`src/rtl/sram_ctrl_pkg.sv`:
```
// Shared types and constants for the SRAM memory-stage controller.
// Includes the byte-enable legality check used when ALIGN_CHECK_EN is defined.
package sram_ctrl_pkg;

    localparam int unsigned SRAM_DATA_WIDTH = 32;
    localparam int unsigned SRAM_ADDR_WIDTH = 8;
    localparam int unsigned NUM_LANES       = SRAM_DATA_WIDTH / 8;
    localparam logic [NUM_LANES-1:0] BE_FULL = '1;

    typedef enum logic [2:0] {
        StIdle,
        StRdCmd,
        StRdWait,
        StRmwRd,
        StRmwWait,
        StWrCmd,
        StResp
    } ctrl_state_e;

    // Legal only for a naturally aligned byte, half-word or word at the given offset.
    function automatic logic be_is_legal(input logic [NUM_LANES-1:0] be, input logic [1:0] off);
        logic legal;
        legal = 1'b0;
        case (be)
            4'b0001: legal = (off == 2'd0);
            4'b0010: legal = (off == 2'd1);
            4'b0100: legal = (off == 2'd2);
            4'b1000: legal = (off == 2'd3);
            4'b0011: legal = (off == 2'd0);
            4'b1100: legal = (off == 2'd2);
            4'b1111: legal = (off == 2'd0);
            default: legal = 1'b0;
        endcase
        return legal;
    endfunction

endpackage

```
`src/rtl/sram_mem_ctrl_if.sv`:
```
// Request/response bus between the load/store unit (master) and the SRAM controller (slave).
interface sram_mem_ctrl_if
    import sram_ctrl_pkg::*;
#(
    parameter int unsigned DATA_WIDTH = SRAM_DATA_WIDTH,
    parameter int unsigned ADDR_WIDTH = SRAM_ADDR_WIDTH
);

    logic                    req_valid;
    logic                    req_ready;
    logic                    req_we;
    logic [ADDR_WIDTH+1:0]   req_addr;
    logic [DATA_WIDTH/8-1:0] req_be;
    logic [DATA_WIDTH-1:0]   req_wdata;
    logic                    rsp_valid;
    logic                    rsp_ready;
    logic [DATA_WIDTH-1:0]   rsp_rdata;
    logic                    rsp_err;

    modport master (
        output req_valid, req_we, req_addr, req_be, req_wdata, rsp_ready,
        input  req_ready, rsp_valid, rsp_rdata, rsp_err
    );

    modport slave (
        input  req_valid, req_we, req_addr, req_be, req_wdata, rsp_ready,
        output req_ready, rsp_valid, rsp_rdata, rsp_err
    );

endinterface

```
`src/rtl/sram_byte_merge.sv`:
```
// Lane-wise merge of store data over the word read back from SRAM (read-modify-write).
module sram_byte_merge #(
    parameter int unsigned DATA_WIDTH = 32
) (
    input  logic [DATA_WIDTH/8-1:0] be,
    input  logic [DATA_WIDTH-1:0]   wdata,
    input  logic [DATA_WIDTH-1:0]   rdata,
    output logic [DATA_WIDTH-1:0]   merged
);

    for (genvar i = 0; i < DATA_WIDTH / 8; i++) begin : g_lane
        assign merged[i*8 +: 8] = be[i] ? wdata[i*8 +: 8] : rdata[i*8 +: 8];
    end

endmodule

```
`src/rtl/sram_mem_ctrl.sv`:
```
// Memory-stage controller driving a single-port SRAM; partial stores become read-modify-write.
// Define ALIGN_CHECK_EN to reject stores with misaligned or non-contiguous byte enables.
module sram_mem_ctrl
    import sram_ctrl_pkg::*;
#(
    parameter int unsigned DATA_WIDTH = SRAM_DATA_WIDTH,
    parameter int unsigned ADDR_WIDTH = SRAM_ADDR_WIDTH
) (
    input  logic                  clk,
    input  logic                  rst,
    sram_mem_ctrl_if.slave        bus,
    output logic                  sram_csb,
    output logic                  sram_web,
    output logic [ADDR_WIDTH-1:0] sram_addr,
    output logic [DATA_WIDTH-1:0] sram_din,
    input  logic [DATA_WIDTH-1:0] sram_dout
);

    localparam int unsigned LANES = DATA_WIDTH / 8;

    ctrl_state_e state_q, state_d;

    logic [LANES-1:0]      be_q;
    logic [DATA_WIDTH-1:0] wdata_q;
    logic                  csb_q, web_q;
    logic [ADDR_WIDTH-1:0] addr_q;
    logic [DATA_WIDTH-1:0] din_q;
    logic [DATA_WIDTH-1:0] rdata_q;
    logic                  err_q;
    logic                  accept;
    logic                  reject;
    logic [DATA_WIDTH-1:0] merged;

    assign accept = bus.req_valid && (state_q == StIdle);

`ifdef ALIGN_CHECK_EN
    assign reject = bus.req_we && !be_is_legal(bus.req_be, bus.req_addr[1:0]);
`else
    assign reject = 1'b0;
`endif

    sram_byte_merge #(
        .DATA_WIDTH(DATA_WIDTH)
    ) u_merge (
        .be    (be_q),
        .wdata (wdata_q),
        .rdata (sram_dout),
        .merged(merged)
    );

    always_comb begin
        state_d = state_q;
        unique case (state_q)
            StIdle: begin
                if (bus.req_valid) begin
                    if (reject) begin
                        state_d = StResp;
                    end else if (!bus.req_we) begin
                        state_d = StRdCmd;
                    end else if (bus.req_be == BE_FULL) begin
                        state_d = StWrCmd;
                    end else if (bus.req_be == '0) begin
                        state_d = StResp;
                    end else begin
                        state_d = StRmwRd;
                    end
                end
            end
            StRdCmd:   state_d = StRdWait;
            StRdWait:  state_d = StResp;
            StRmwRd:   state_d = StRmwWait;
            StRmwWait: state_d = StWrCmd;
            StWrCmd:   state_d = StResp;
            StResp: begin
                if (bus.rsp_ready) begin
                    state_d = StIdle;
                end
            end
            default:   state_d = StIdle;
        endcase
    end

    always_ff @(posedge clk or posedge rst) begin
        if (rst) begin
            state_q <= StIdle;
        end else begin
            state_q <= state_d;
        end
    end

    // SRAM pins are registered off the next state so each command lasts exactly one cycle.
    always_ff @(posedge clk or posedge rst) begin
        if (rst) begin
            csb_q   <= 1'b1;
            web_q   <= 1'b1;
            addr_q  <= '0;
            din_q   <= '0;
            be_q    <= '0;
            wdata_q <= '0;
            rdata_q <= '0;
            err_q   <= 1'b0;
        end else begin
            csb_q <= !(state_d inside {StRdCmd, StRmwRd, StWrCmd});
            web_q <= (state_d != StWrCmd);
            if (accept) begin
                addr_q  <= bus.req_addr[ADDR_WIDTH+1:2];
                din_q   <= bus.req_wdata;
                be_q    <= bus.req_be;
                wdata_q <= bus.req_wdata;
                rdata_q <= '0;
                err_q   <= reject;
            end
            if (state_q == StRdWait) begin
                rdata_q <= sram_dout;
            end
            if (state_q == StRmwWait) begin
                din_q <= merged;
            end
        end
    end

    assign sram_csb      = csb_q;
    assign sram_web      = web_q;
    assign sram_addr     = addr_q;
    assign sram_din      = din_q;
    assign bus.req_ready = (state_q == StIdle);
    assign bus.rsp_valid = (state_q == StResp);
    assign bus.rsp_rdata = rdata_q;
    assign bus.rsp_err   = err_q;

endmodule

```
`src/flat_wrapper.sv`:
```
// flat-port wrapper written by rule: the top's interface ports become plain ports
module sram_mem_ctrl_flat import sram_ctrl_pkg::*;
#(
    parameter int unsigned DATA_WIDTH = SRAM_DATA_WIDTH,
    parameter int unsigned ADDR_WIDTH = SRAM_ADDR_WIDTH
)
  (clk, rst, sram_csb, sram_web, sram_addr, sram_din, sram_dout, bus_req_valid, bus_req_we, bus_req_addr, bus_req_be, bus_req_wdata, bus_rsp_ready, bus_req_ready, bus_rsp_valid, bus_rsp_rdata, bus_rsp_err);
  sram_mem_ctrl_if #(.DATA_WIDTH(DATA_WIDTH), .ADDR_WIDTH(ADDR_WIDTH)) bus_i ();
  input  logic clk;
  input  logic rst;
  output logic sram_csb;
  output logic sram_web;
  output logic [ADDR_WIDTH-1:0] sram_addr;
  output logic [DATA_WIDTH-1:0] sram_din;
  input  logic [DATA_WIDTH-1:0] sram_dout;
  input wire logic [$bits(bus_i.req_valid)-1:0] bus_req_valid;
  input wire logic [$bits(bus_i.req_we)-1:0] bus_req_we;
  input wire logic [$bits(bus_i.req_addr)-1:0] bus_req_addr;
  input wire logic [$bits(bus_i.req_be)-1:0] bus_req_be;
  input wire logic [$bits(bus_i.req_wdata)-1:0] bus_req_wdata;
  input wire logic [$bits(bus_i.rsp_ready)-1:0] bus_rsp_ready;
  output wire logic [$bits(bus_i.req_ready)-1:0] bus_req_ready;
  output wire logic [$bits(bus_i.rsp_valid)-1:0] bus_rsp_valid;
  output wire logic [$bits(bus_i.rsp_rdata)-1:0] bus_rsp_rdata;
  output wire logic [$bits(bus_i.rsp_err)-1:0] bus_rsp_err;
  assign bus_i.req_valid = bus_req_valid;
  assign bus_i.req_we = bus_req_we;
  assign bus_i.req_addr = bus_req_addr;
  assign bus_i.req_be = bus_req_be;
  assign bus_i.req_wdata = bus_req_wdata;
  assign bus_i.rsp_ready = bus_rsp_ready;
  assign bus_req_ready = bus_i.req_ready;
  assign bus_rsp_valid = bus_i.rsp_valid;
  assign bus_rsp_rdata = bus_i.rsp_rdata;
  assign bus_rsp_err = bus_i.rsp_err;
  sram_mem_ctrl #(.DATA_WIDTH(DATA_WIDTH), .ADDR_WIDTH(ADDR_WIDTH)) u_core (.clk(clk), .rst(rst), .bus(bus_i), .sram_csb(sram_csb), .sram_web(sram_web), .sram_addr(sram_addr), .sram_din(sram_din), .sram_dout(sram_dout));
endmodule
```
`config.mk`:
```
export PLATFORM = ihp-sg13g2
export DESIGN_NAME = sram_mem_ctrl_flat
export DESIGN_NICKNAME = d
export VERILOG_FILES = /design/src/rtl/sram_ctrl_pkg.sv /design/src/rtl/sram_mem_ctrl_if.sv /design/src/rtl/sram_byte_merge.sv /design/src/rtl/sram_mem_ctrl.sv /design/src/flat_wrapper.sv
export SDC_FILE = /design/constraint.sdc
export NUM_CORES = 1
export LEC_CHECK = 0
export ABC_AREA = 1
export CORE_MARGIN = 25
export CORE_UTILIZATION = 43
export CTS_BUF_LIST = sg13g2_buf_2 sg13g2_buf_4 sg13g2_buf_8
export DETAILED_ROUTE_END_ITERATION = 10
export DONT_BUFFER_PORTS = 1
export PLACE_DENSITY = 0.66
export RECOVER_POWER = 50
export SYNTH_ARGS = -nofsm -noshare
export SYNTH_HDL_FRONTEND = slang
export SYNTH_SLANG_ARGS = --single-unit
```
`constraint.sdc`:
```
create_clock -name clk -period 6.05 [get_ports clk]
set_input_delay 1.815 -clock clk [delete_from_list [all_inputs] [get_ports clk]]
set_output_delay 1.815 -clock clk [all_outputs]
set_load 0.02 [all_outputs]
```
# Word level (Yosys, flattened, before mapping)
# Cells that the tools add are included.
# word_totals
register_bits,113
inputBits,83
output_inout_bits,77
wordCells,41
# classes
eq_ne,11
n_mux,14
n_reduce_logical,8
# op_table
operator,count
$mux 32,4
$mux 8,4
$pmux 3 s6,1
$mux 3,5
$eq 3x3->1 const B,4
$eq 3x2->1 const B,3
$eq 3x1->1 const B,2
$eq 4x4->1 const B,1
$logic_not 4->1,1
$reduce_bool 2->1,2
$logic_not 3->1,1
$ne 3x3->1 const B,1
$reduce_bool 3->1,1
$reduce_or 2->1,1
$logic_and 1x1->1,1
$logic_not 1->1,1

# Logic depth before layout (Yosys ltp)
# Gate-level depths: netlist of the first run.
# logic_depth
ltp_word,9
ltp_mapped,7
ltp_nobuf,6

# Modules after synthesis
# From an unflattened synthesis of the first run, not the netlist that was laid out.
# hier_totals
cells_unflattened,583
hier_area_um2,9859.4
# by_module_without_submodules
module,instances,cells_per_inst,area_per_inst_um2
sram_mem_ctrl,1,479,8611.1
sram_byte_merge,1,104,1248.3

# Worst setup path before layout of the first run
# No wires, ideal clock.
# synth_path
path_type,in2reg
startpoint,input bus_req_valid
endpoint,register u_core.addr_q[0] (netlist: u_core.sram_addr[0])
setup_ps,119
t_arrival_ps,2266
t_required_ps,5931
setup_slack_ps,3665
cell_stages,5
path_buffers,3
cell_sequence,nand3_1 > buf_4 > buf_8 > buf_8 > mux2_1
# synth_via
elab_chain_len,1
# synth_lines
element,line_no,text
"start, declared",flat_wrapper.sv:16,input wire logic [$bits(bus_i.req_valid)-1:0] bus_req_valid;
$logic_and 1x1->1,sram_mem_ctrl.sv:34,assign accept = bus.req_valid && (state_q == StIdle);
"end signal, assigned",sram_mem_ctrl.sv:106,addr_q <= bus.req_addr[ADDR_WIDTH+1:2];
"end, declared",sram_mem_ctrl.sv:26,logic [ADDR_WIDTH-1:0] addr_q;
# Every way passes these cells.
# A chain may end at the register's enable or synchronous reset.

==> results of run 1 <==
==> flip-flops by register name, indices dropped and copies added (netlist names) <==
signal / cells
u_core.sram_din: 32
u_core.state_q: 3
u_core.sram_web: 1
u_core.sram_csb: 1
u_core.be_q: 4
u_core.sram_addr: 8
u_core.wdata_q: 32
u_core.bus.rsp_rdata: 32
==> logic make-up after synthesis <==
family,after synthesis,synth area share [%]
AND/OR/NAND/NOR,187,14.92
XOR/XNOR,1,0.1570
other,1,0.07851
multiplexers,12,2.355
buffers and inverters,110,9.853
flip-flops,113,59.88
AO/OA/AOI/OAI,130,12.76
==> power by group <==
part	internal [mW]	total [mW]	switching, mW
clock network	0.598	0.869	0.270
registers	1.46	1.71	0.246
logic	0.199	0.556	0.357
total	2.26	3.13	0.873
==> layout by cell type, fill, tap and decap left out, types with 2 or more instances in the layout <==
cell	instances
inv_1	91
inv_2	2
a21oi_1	33
buf_8	49
nand3_1	3
mux2_1	12
dfrbpq_1	113
nor2_1	66
buf_1	51
o21ai_1	97
nor3_1	2
nand2_1	112
==> path summary, 6_finish.rpt <==
check | start | cells after the start | to | slack [ns]
setup / recovery | rst | 5 | u_core.bus.rsp_rdata[0] | 3.26
hold / removal | u_core.wdata_q[11] | 2 | u_core.wdata_q[11] | 0.29
setup reg to reg | u_core.state_q[1] | 6 | u_core.bus.rsp_rdata[13] | 4.45
hold reg to reg | u_core.wdata_q[11] | 2 | u_core.wdata_q[11] | 0.29
max in group clk | u_core.state_q[2] | 2 | bus_rsp_valid | 3.32
min in group asynchronous | rst | 1 | u_core.sram_din[17] | 1.81
==> per-stage QoR <==
| step | util, % | hold slack (ns) |
|---|---|---|
| finish | 49.47 | 0.2892 |
| global route | 49.47 | 0.3035 |
| CTS | 49.48 | 0.2927 |
| detailed placement | 43.58 | 0.2841 |
| global placement | 43.58 | 0.2804 |
| floorplan | - | 0.2671 |
==> routing by layer <==
layer	wire length [um]	share of wire [%]	track usage, %
Metal5	0	0	0
Metal4	286	1.4	0
Metal3	9398	47	11.76
Metal2	10450	52	16.62
==> area by class of cell <==
class                   count  area share, %
repair buffers             51          3.570
multi-input cells         330          26.91
inverters                  78          4.129
clock inverters            15         0.7874
flip-flops and latches    113          53.39
tie cells                   1        0.06999
clock buffers              49          11.15
==> critical path: stages <==
cell and delay [ns]:
inv_1 0.13, buf_1 0.26, buf_1 0.22, buf_1 0.23
buf_1 0.25
==> results.yml, run 1 <==
logic_synthesis:
  avgSynthCellArea_um2: 16.69
  synth_area_leaders: "dfrbpq_1 (60%), o21ai_1 (9.5%), nand2_1 (8.8%)"
  yosysTopAreaCell: "dfrbpq_1"
  syn_nets: 637
  ys.warnings.count: 1
  synth_top_area_share_pct: 59.88
  yosysMostFrequentCell: "dfrbpq_1"
  yosys_register_bits: 113
  synthTopCellsByCount: "dfrbpq_1 (113), nand2_1 (112), o21ai_1 (97)"
  ys.flop_type: "dfrbpq_1"
  synth_seq_area_share_pct: 59.88
  synth_cells: 554
  synth_cell_type_count: 20
  netlist_area_um2: 9244
global_routing:
  grt_max_degree: 17
  grt_pass1_wl_um: 29820
  antenna_found_initial: 0
  grt_overflow_total: 0
  first_global_vias: 4040
  grt_usage_pct: 6.972
worst_setup_path:
  cp-start-kind: "input pin"
  cp.required_ns: 6.16
  cp_max_fo: 8
  criticalPathCategory: "input pin to async pin"
  worstPathArrival_ns: 2.90
  worst_setup_path_end_kind: "async pin"
hold_path:
  hold_class: "flop to flop"
sta:
  finalSetupViolations: 0
  fin_skew_ns: 0.003949
  rsz0062_at_grt: "no"
  worst_slack_ns: 3.265
  drv_fanout: 1
  fin_setup_tns_ns: 0
  clock.fmax_mhz: 359.0
  fin_crit_sh_pct: 46.04
  finalHoldViolCount: 0
  worst-slew-pin-transition_ns: 0.5008
  finalCriticalPeriod_ns: 2.785
  slew_violations: 0
  relSlewSlack_pct: 80.03
placement:
  place_inst: 573
  pre_cts_ws_ns: 2.944
  hpwl_um: 15730
  place_congestion: 0.5437
  portBuffers: 0
  place_area_um2: 9134
clock_tree:
  numClockSinks: 113
  post_cts_resized: 0
  cts_made_buffers: 49
  h-tree-depth: 5
  cts.path.max_buffers: 3
  clock_latency_ns: 0.30
  postCtsHoldBufs: 0
  cts_setup_buffers: 0
  cts_tree: "built"
  clk_pin_slew_ns: 0.02
  cts_root_buffer: "buf_8"
routing:
  ant_nets: 0
  drc: 0
  vias: 3783
  first_iter_violations: 234
  wire_per_inst_um: 31.61
  drt-pass1-iter-count: 4
  routed_wl_um: 20140
  via_per_inst: 5.939
final_layout:
  fin_area_um2: 10370
  drive_gt1_share_pct: 8.163
  area_growth_pct: 12.17
  fillCellCount: 1208
  multi_input_area_um2: 2791
  final_nets: 707
  num_antenna_cells: 0
  regArea_um2: 5536
  fin_cells: 637
pwr:
  irDropWorstVdd_uv: 2138
  p_total_mw: 3.134
  p_leak_nw: 725.5
  power_density_nw_per_um2: 302.2
floorplanning:
  dieArea_um2: 38660
  placementRows: 38
  die_w_um: 196.6
  start_util_pct: 44.10
  pin_count: 160
  dieHeight_um: 196.6
  core-area_um2: 20960
  tap_cells: 0
job:
  drv_cap: 0
outcome:
  outcome: "finished with violations"
  failed_checks: "fanout limit"
Note: power is estimated with default switching activity, not from simulation.
==> run 2, diff against run 1 <==
ABC_AREA = 0   (was 1)
PLACE_DENSITY = 0.68   (was 0.66)
clock period = 2.33 ns   (was 6.05 ns; I/O delays follow)
==> results.yml, run 2 <==
pwr:
  p_switching_mw: 2.222
  power_frac_seq_pct: 55.4
  p_clk_share_pct: 26.2
  p_leak_nw: 715.9
  p_comb_share_pct: 18.4
  irDropWorstVdd_uv: 6483
  power_density_nw_per_um2: 818.3
  switching_share_pct: 25.73
  internal_power_mw: 6.413
global_routing:
  grt_max_degree: 17
  grt_overflow_total: 0
  first_global_vias: 3719
  global_route.usage.metal3_pct: 11.75
  grt_use_metal4_pct: 0
  grt.metal2_usage_pct: 17.35
  grt.busiest_layer: "Metal2"
  antenna_found_initial: 0
  grt_usage_pct: 7.127
  grt_pass1_wl_um: 30000
worst_setup_path:
  criticalPathCategory: "flop to flop"
  cp_common_cell: "buf_1"
  cp-start-kind: "flop"
  cpMaxStageDelayCell: "nor3_1"
  cp.required_ns: 2.51
  worstPathArrival_ns: 1.98
  max_stage_delay_ns: 0.54
  worstPathCellList: "nor3_1 -> nand2_2 -> buf_1 -> buf_1 -> mux2_1"
  worst_setup_path_end_kind: "flop"
  crit_family: "simple AND/OR/NAND/NOR gates"
  cp_max_fo: 8
  crit_buf_inv: 2
sta:
  finalHoldViolCount: 0
  clock.fmax_mhz: 553.6
  relSlewSlack_pct: 73.19
  worst-slew-pin-transition_ns: 0.6723
  fin_skew_ns: 0.005906
  slew_violations: 0
  fin_setup_tns_ns: 0
  rsz0062_at_grt: "no"
  drv_fanout: 1
  fin_crit_sh_pct: 77.53
  finalCriticalPeriod_ns: 1.806
  finalSetupViolations: 0
logic_synthesis:
  synth_cells: 438
  syn_nets: 521
  yosysTopAreaCell: "dfrbpq_1"
  synth_top_area_share_pct: 60.11
  avgSynthCellArea_um2: 21.03
  ys.flop_type: "dfrbpq_1"
  synth_area_leaders: "dfrbpq_1 (60%), mux2_1 (15%), nor2_1 (7.6%)"
  netlist_area_um2: 9210
  yosys_register_bits: 113
  ys.warnings.count: 1
  yosysMostFrequentCell: "dfrbpq_1"
  synth_cell_type_count: 24
  synth_seq_area_share_pct: 60.11
  synthTopCellsByCount: "dfrbpq_1 (113), nor2_1 (97), mux2_1 (78)"
clock_tree:
  cts.path.max_buffers: 3
  clk_pin_slew_ns: 0.03
  h-tree-depth: 5
  post_cts_resized: 0
  cts_setup_buffers: 0
  cts_made_buffers: 49
  clock_latency_ns: 0.30
  numClockSinks: 113
  cts_tree: "built"
  cts_root_buffer: "buf_8"
  postCtsHoldBufs: 0
routing:
  vias: 3388
  ant_nets: 0
  wire_per_inst_um: 37.93
  routed_wl_um: 20260
  drt-pass1-iter-count: 4
  drc: 0
  first_iter_violations: 144
  wl_metal3_um: 9265
  via_per_inst: 6.345
  dr_wl_metal4_um: 111
  wl_metal2_um: 10880
final_layout:
  area_growth_pct: 14.58
  multi_input_area_um2: 3315
  regArea_um2: 5536
  layout_commonest_cell: "dfrbpq_1"
  drive_gt1_share_pct: 10.11
  layout_common_cells: "dfrbpq_1 (113), nor2_1 (97), mux2_1 (78)"
  fillCellCount: 1170
  utilization_pct: 50.51
  final_nets: 604
  num_antenna_cells: 0
floorplanning:
  core-area_um2: 20890
  dieHeight_um: 196.4
  pin_count: 160
  die_w_um: 196.4
  tap_cells: 0
  dieArea_um2: 38550
  placementRows: 38
  start_util_pct: 44.09
placement:
  hpwl_um: 15760
  portBuffers: 0
  place_congestion: 0.5490
hold_path:
  hold_class: "flop to flop"
outcome:
  outcome: "finished with violations"
  failed_checks: "fanout limit"
job:
  drv_cap: 0
run 2: logic make-up after synthesis:
group	after synthesis	share of synthesized area [%]
AOI/OAI and AO/OA	38	5.063
buffers and inverters	31	3.743
DFF	113	60.11
muxes	78	15.37
other	1	0.07880
and+or+nand+nor	177	15.64
run 2: final timing paths:
kind / startpoint / end / slack (ns) / depth (start not counted)
setup reg to reg: u_core.state_q[2] / u_core.wdata_q[7] / 0.52 / 5
setup / recovery: u_core.state_q[2] / u_core.wdata_q[7] / 0.52 / 5
hold / removal: u_core.wdata_q[31] / u_core.wdata_q[31] / 0.31 / 1
max in group asynchronous: rst / u_core.sram_din[18] / 0.92 / 4
hold reg to reg: u_core.wdata_q[31] / u_core.wdata_q[31] / 0.31 / 1
min in group asynchronous: rst / u_core.wdata_q[0] / 0.83 / 2
run 2: per-stage QoR:
stage / cell area (um^2) / cells / total power [mW] / setup slack [ns] / hold WS, ns
after floorplan: 9212 / 438 / 5.939 / 0.4330 / 0.2992
after global placement: 9326 / 470 / 6.364 / 0.6515 / 0.3088
after detailed placement: 9326 / 470 / 6.434 / 0.6404 / 0.3097
after CTS: 10560 / 534 / 8.720 / 0.7277 / 0.3182
after global routing: 10550 / 534 / 9.058 / 0.3718 / 0.3217
final: 10550 / 534 / 8.636 / 0.5236 / 0.3150
run 2: area by class of cell:
cell class,count,area share (%)
clock inverter,15,0.7737
inverter,3,0.1547
tie,1,0.06878
clock buffer,49,10.95
multi-input combinational,293,31.41
timing repair buffer,60,4.178
sequential,113,52.46
run 2: routing by layer:
metal | vias up | share of wire, %
Metal5 | - | 0
Metal4 | 0 | 0.55
Metal3 | 26 | 46
Metal2 | 1609 | 54
Metal1 | 1753 | -
run 2: power by group through the flow:
stage | logic, mW | clock network [mW] | registers, mW
final | 1.59 | 2.26 | 4.78
after global routing | 1.77 | 2.39 | 4.89
after CTS | 1.61 | 2.28 | 4.83
after detailed placement | 1.60 | 0 | 4.84
after global placement | 1.54 | 0 | 4.82
after floorplan | 1.35 | 0 | 4.59
==> run 3, diff against run 2 <==
PLACE_DENSITY = 0.66   (was 0.68)
clock period = 1.8 ns   (was 2.33 ns; I/O delays follow)
==> results.yml, run 3 (synthesis results as in run 2) <==
outcome:
  outcome: "finished with violations"
  failed_checks: "fanout limit"
worst_setup_path:
  cp-start-kind: "flop"
  crit_buf_inv: 2
  cp_max_fo: 8
  cp.required_ns: 1.98
  worstPathCellList: "nor2b_1 -> nor2b_1 -> buf_1 -> buf_1 -> and2_1 -> a21o_1"
  cpMaxStageDelayCell: "nor2b_1"
  criticalPathCategory: "flop to flop"
  cp.depth: 6
  worstPathArrival_ns: 1.67
  worst_setup_path_end_kind: "flop"
  max_stage_delay_ns: 0.33
  r2r_cells: 6
  crit_family: "simple AND/OR/NAND/NOR gates"
pwr:
  p_clk_share_pct: 26.2
  irDropWorstVdd_uv: 7545
  switching_share_pct: 25.71
  p_comb_share_pct: 18.5
  power_density_nw_per_um2: 1058
  power_frac_seq_pct: 55.3
  p_leak_nw: 720.4
  internal_power_mw: 8.316
  p_switching_mw: 2.879
routing:
  ant_nets: 0
  via_per_inst: 6.315
  wire_per_inst_um: 38.27
  drt-pass1-iter-count: 4
  first_iter_violations: 181
  vias: 3385
  routed_wl_um: 20510
  drc: 0
sta:
  rsz0062_at_grt: "no"
  clock.fmax_mhz: 672.7
  relSlewSlack_pct: 86.90
  finalSetupViolations: 0
  finalHoldViolCount: 0
  fin_skew_ns: 0.009078
  drv_fanout: 1
  fin_setup_tns_ns: 0
  slew_violations: 0
  fin_crit_sh_pct: 82.58
  finalCriticalPeriod_ns: 1.487
  worst-slew-pin-transition_ns: 0.3286
floorplanning:
  core-area_um2: 20890
  tap_cells: 0
  die_w_um: 196.4
  dieHeight_um: 196.4
  placementRows: 38
  pin_count: 160
  dieArea_um2: 38550
  start_util_pct: 44.09
final_layout:
  drive_gt1_share_pct: 10.63
  layout_common_cells: "dfrbpq_1 (113), nor2_1 (97), mux2_1 (78)"
  layout_commonest_cell: "dfrbpq_1"
  area_growth_pct: 14.89
  num_antenna_cells: 0
  fin_area_um2: 10580
  final_nets: 606
global_routing:
  antenna_found_initial: 0
  grt_overflow_total: 0
  first_global_vias: 3793
  grt_pass1_wl_um: 30610
  grt_usage_pct: 7.258
  grt_max_degree: 17
placement:
  place_congestion: 0.5576
  portBuffers: 0
  place_area_um2: 9370
  hpwl_um: 16040
clock_tree:
  h-tree-depth: 5
  cts.path.max_buffers: 3
  cts_setup_buffers: 0
  post_cts_resized: 0
  clk_pin_slew_ns: 0.02
  postCtsHoldBufs: 0
  clock_latency_ns: 0.30
  cts_made_buffers: 49
  cts_tree: "built"
  numClockSinks: 113
  cts_root_buffer: "buf_8"
job:
  drv_cap: 0
hold_path:
  hold_class: "flop to flop"
  min_path_cells: 1
-- run 3: path summary, 6_finish.rpt --
path	start	slack (ns)	end
hold / removal	u_core.wdata_q[9]	0.31	u_core.wdata_q[9]
setup reg to reg	u_core.state_q[1]	0.31	u_core.bus.rsp_rdata[8]
min in group asynchronous	rst	0.46	u_core.wdata_q[30]
hold reg to reg	u_core.wdata_q[9]	0.31	u_core.wdata_q[9]
max in group asynchronous	rst	0.72	u_core.wdata_q[20]
setup / recovery	u_core.state_q[1]	0.31	u_core.bus.rsp_rdata[8]
-- run 3: final cells by class --
cell class	instances	area [um^2]
Clock buffer	49	1156
Clock inverter	15	81.65
Fill cell	1146	10310
Inverter	3	16.33
Multi-Input combinational cell	293	3319
Sequential cell	113	5536
Tie cell	1	7.258
Timing Repair Buffer	62	466.3
-- run 3: worst reg2reg max path, delay by kind of cell, from the launching register on --
family	cells	stage delay, ns
and+or+nand+nor	3	0.63
DFF	1	0.24
AOI/OAI and AO/OA	1	0.07
buffers and inverters	2	0.44
-- run 3: power groups by stage --
stage	clock network, mW	logic, mW	registers [mW]
2_1_floorplan	0	1.75	5.94
3_3_place_gp	0	2.03	6.24
3_5_place_dp	0	2.11	6.26
4_1_cts	2.96	2.11	6.25
5_1_grt	3.09	2.33	6.34
6_report	2.93	2.07	6.20
-- run 3: through the flow --
stage	hold WS (ns)	util [%]	setup WS [ns]	power [mW]	cells
3_5_place_dp	0.3111	44.85	0.2897	8.374	472
4_1_cts	0.3168	50.77	0.2772	11.33	536
6_report	0.3147	50.65	0.3135	11.20	536
2_1_floorplan	0.2992	-	0.06203	7.688	438
3_3_place_gp	0.3072	44.85	0.3407	8.273	472
5_1_grt	0.3156	50.65	0.1678	11.75	536
-- run 3: metal layers --
layer	vias up	GRT usage, %	routed length [um]
Metal4	3	0	139
Metal5	-	0	62
Metal3	32	12.40	9709
Metal1	1769	-	-
Metal2	1581	17.11	10600
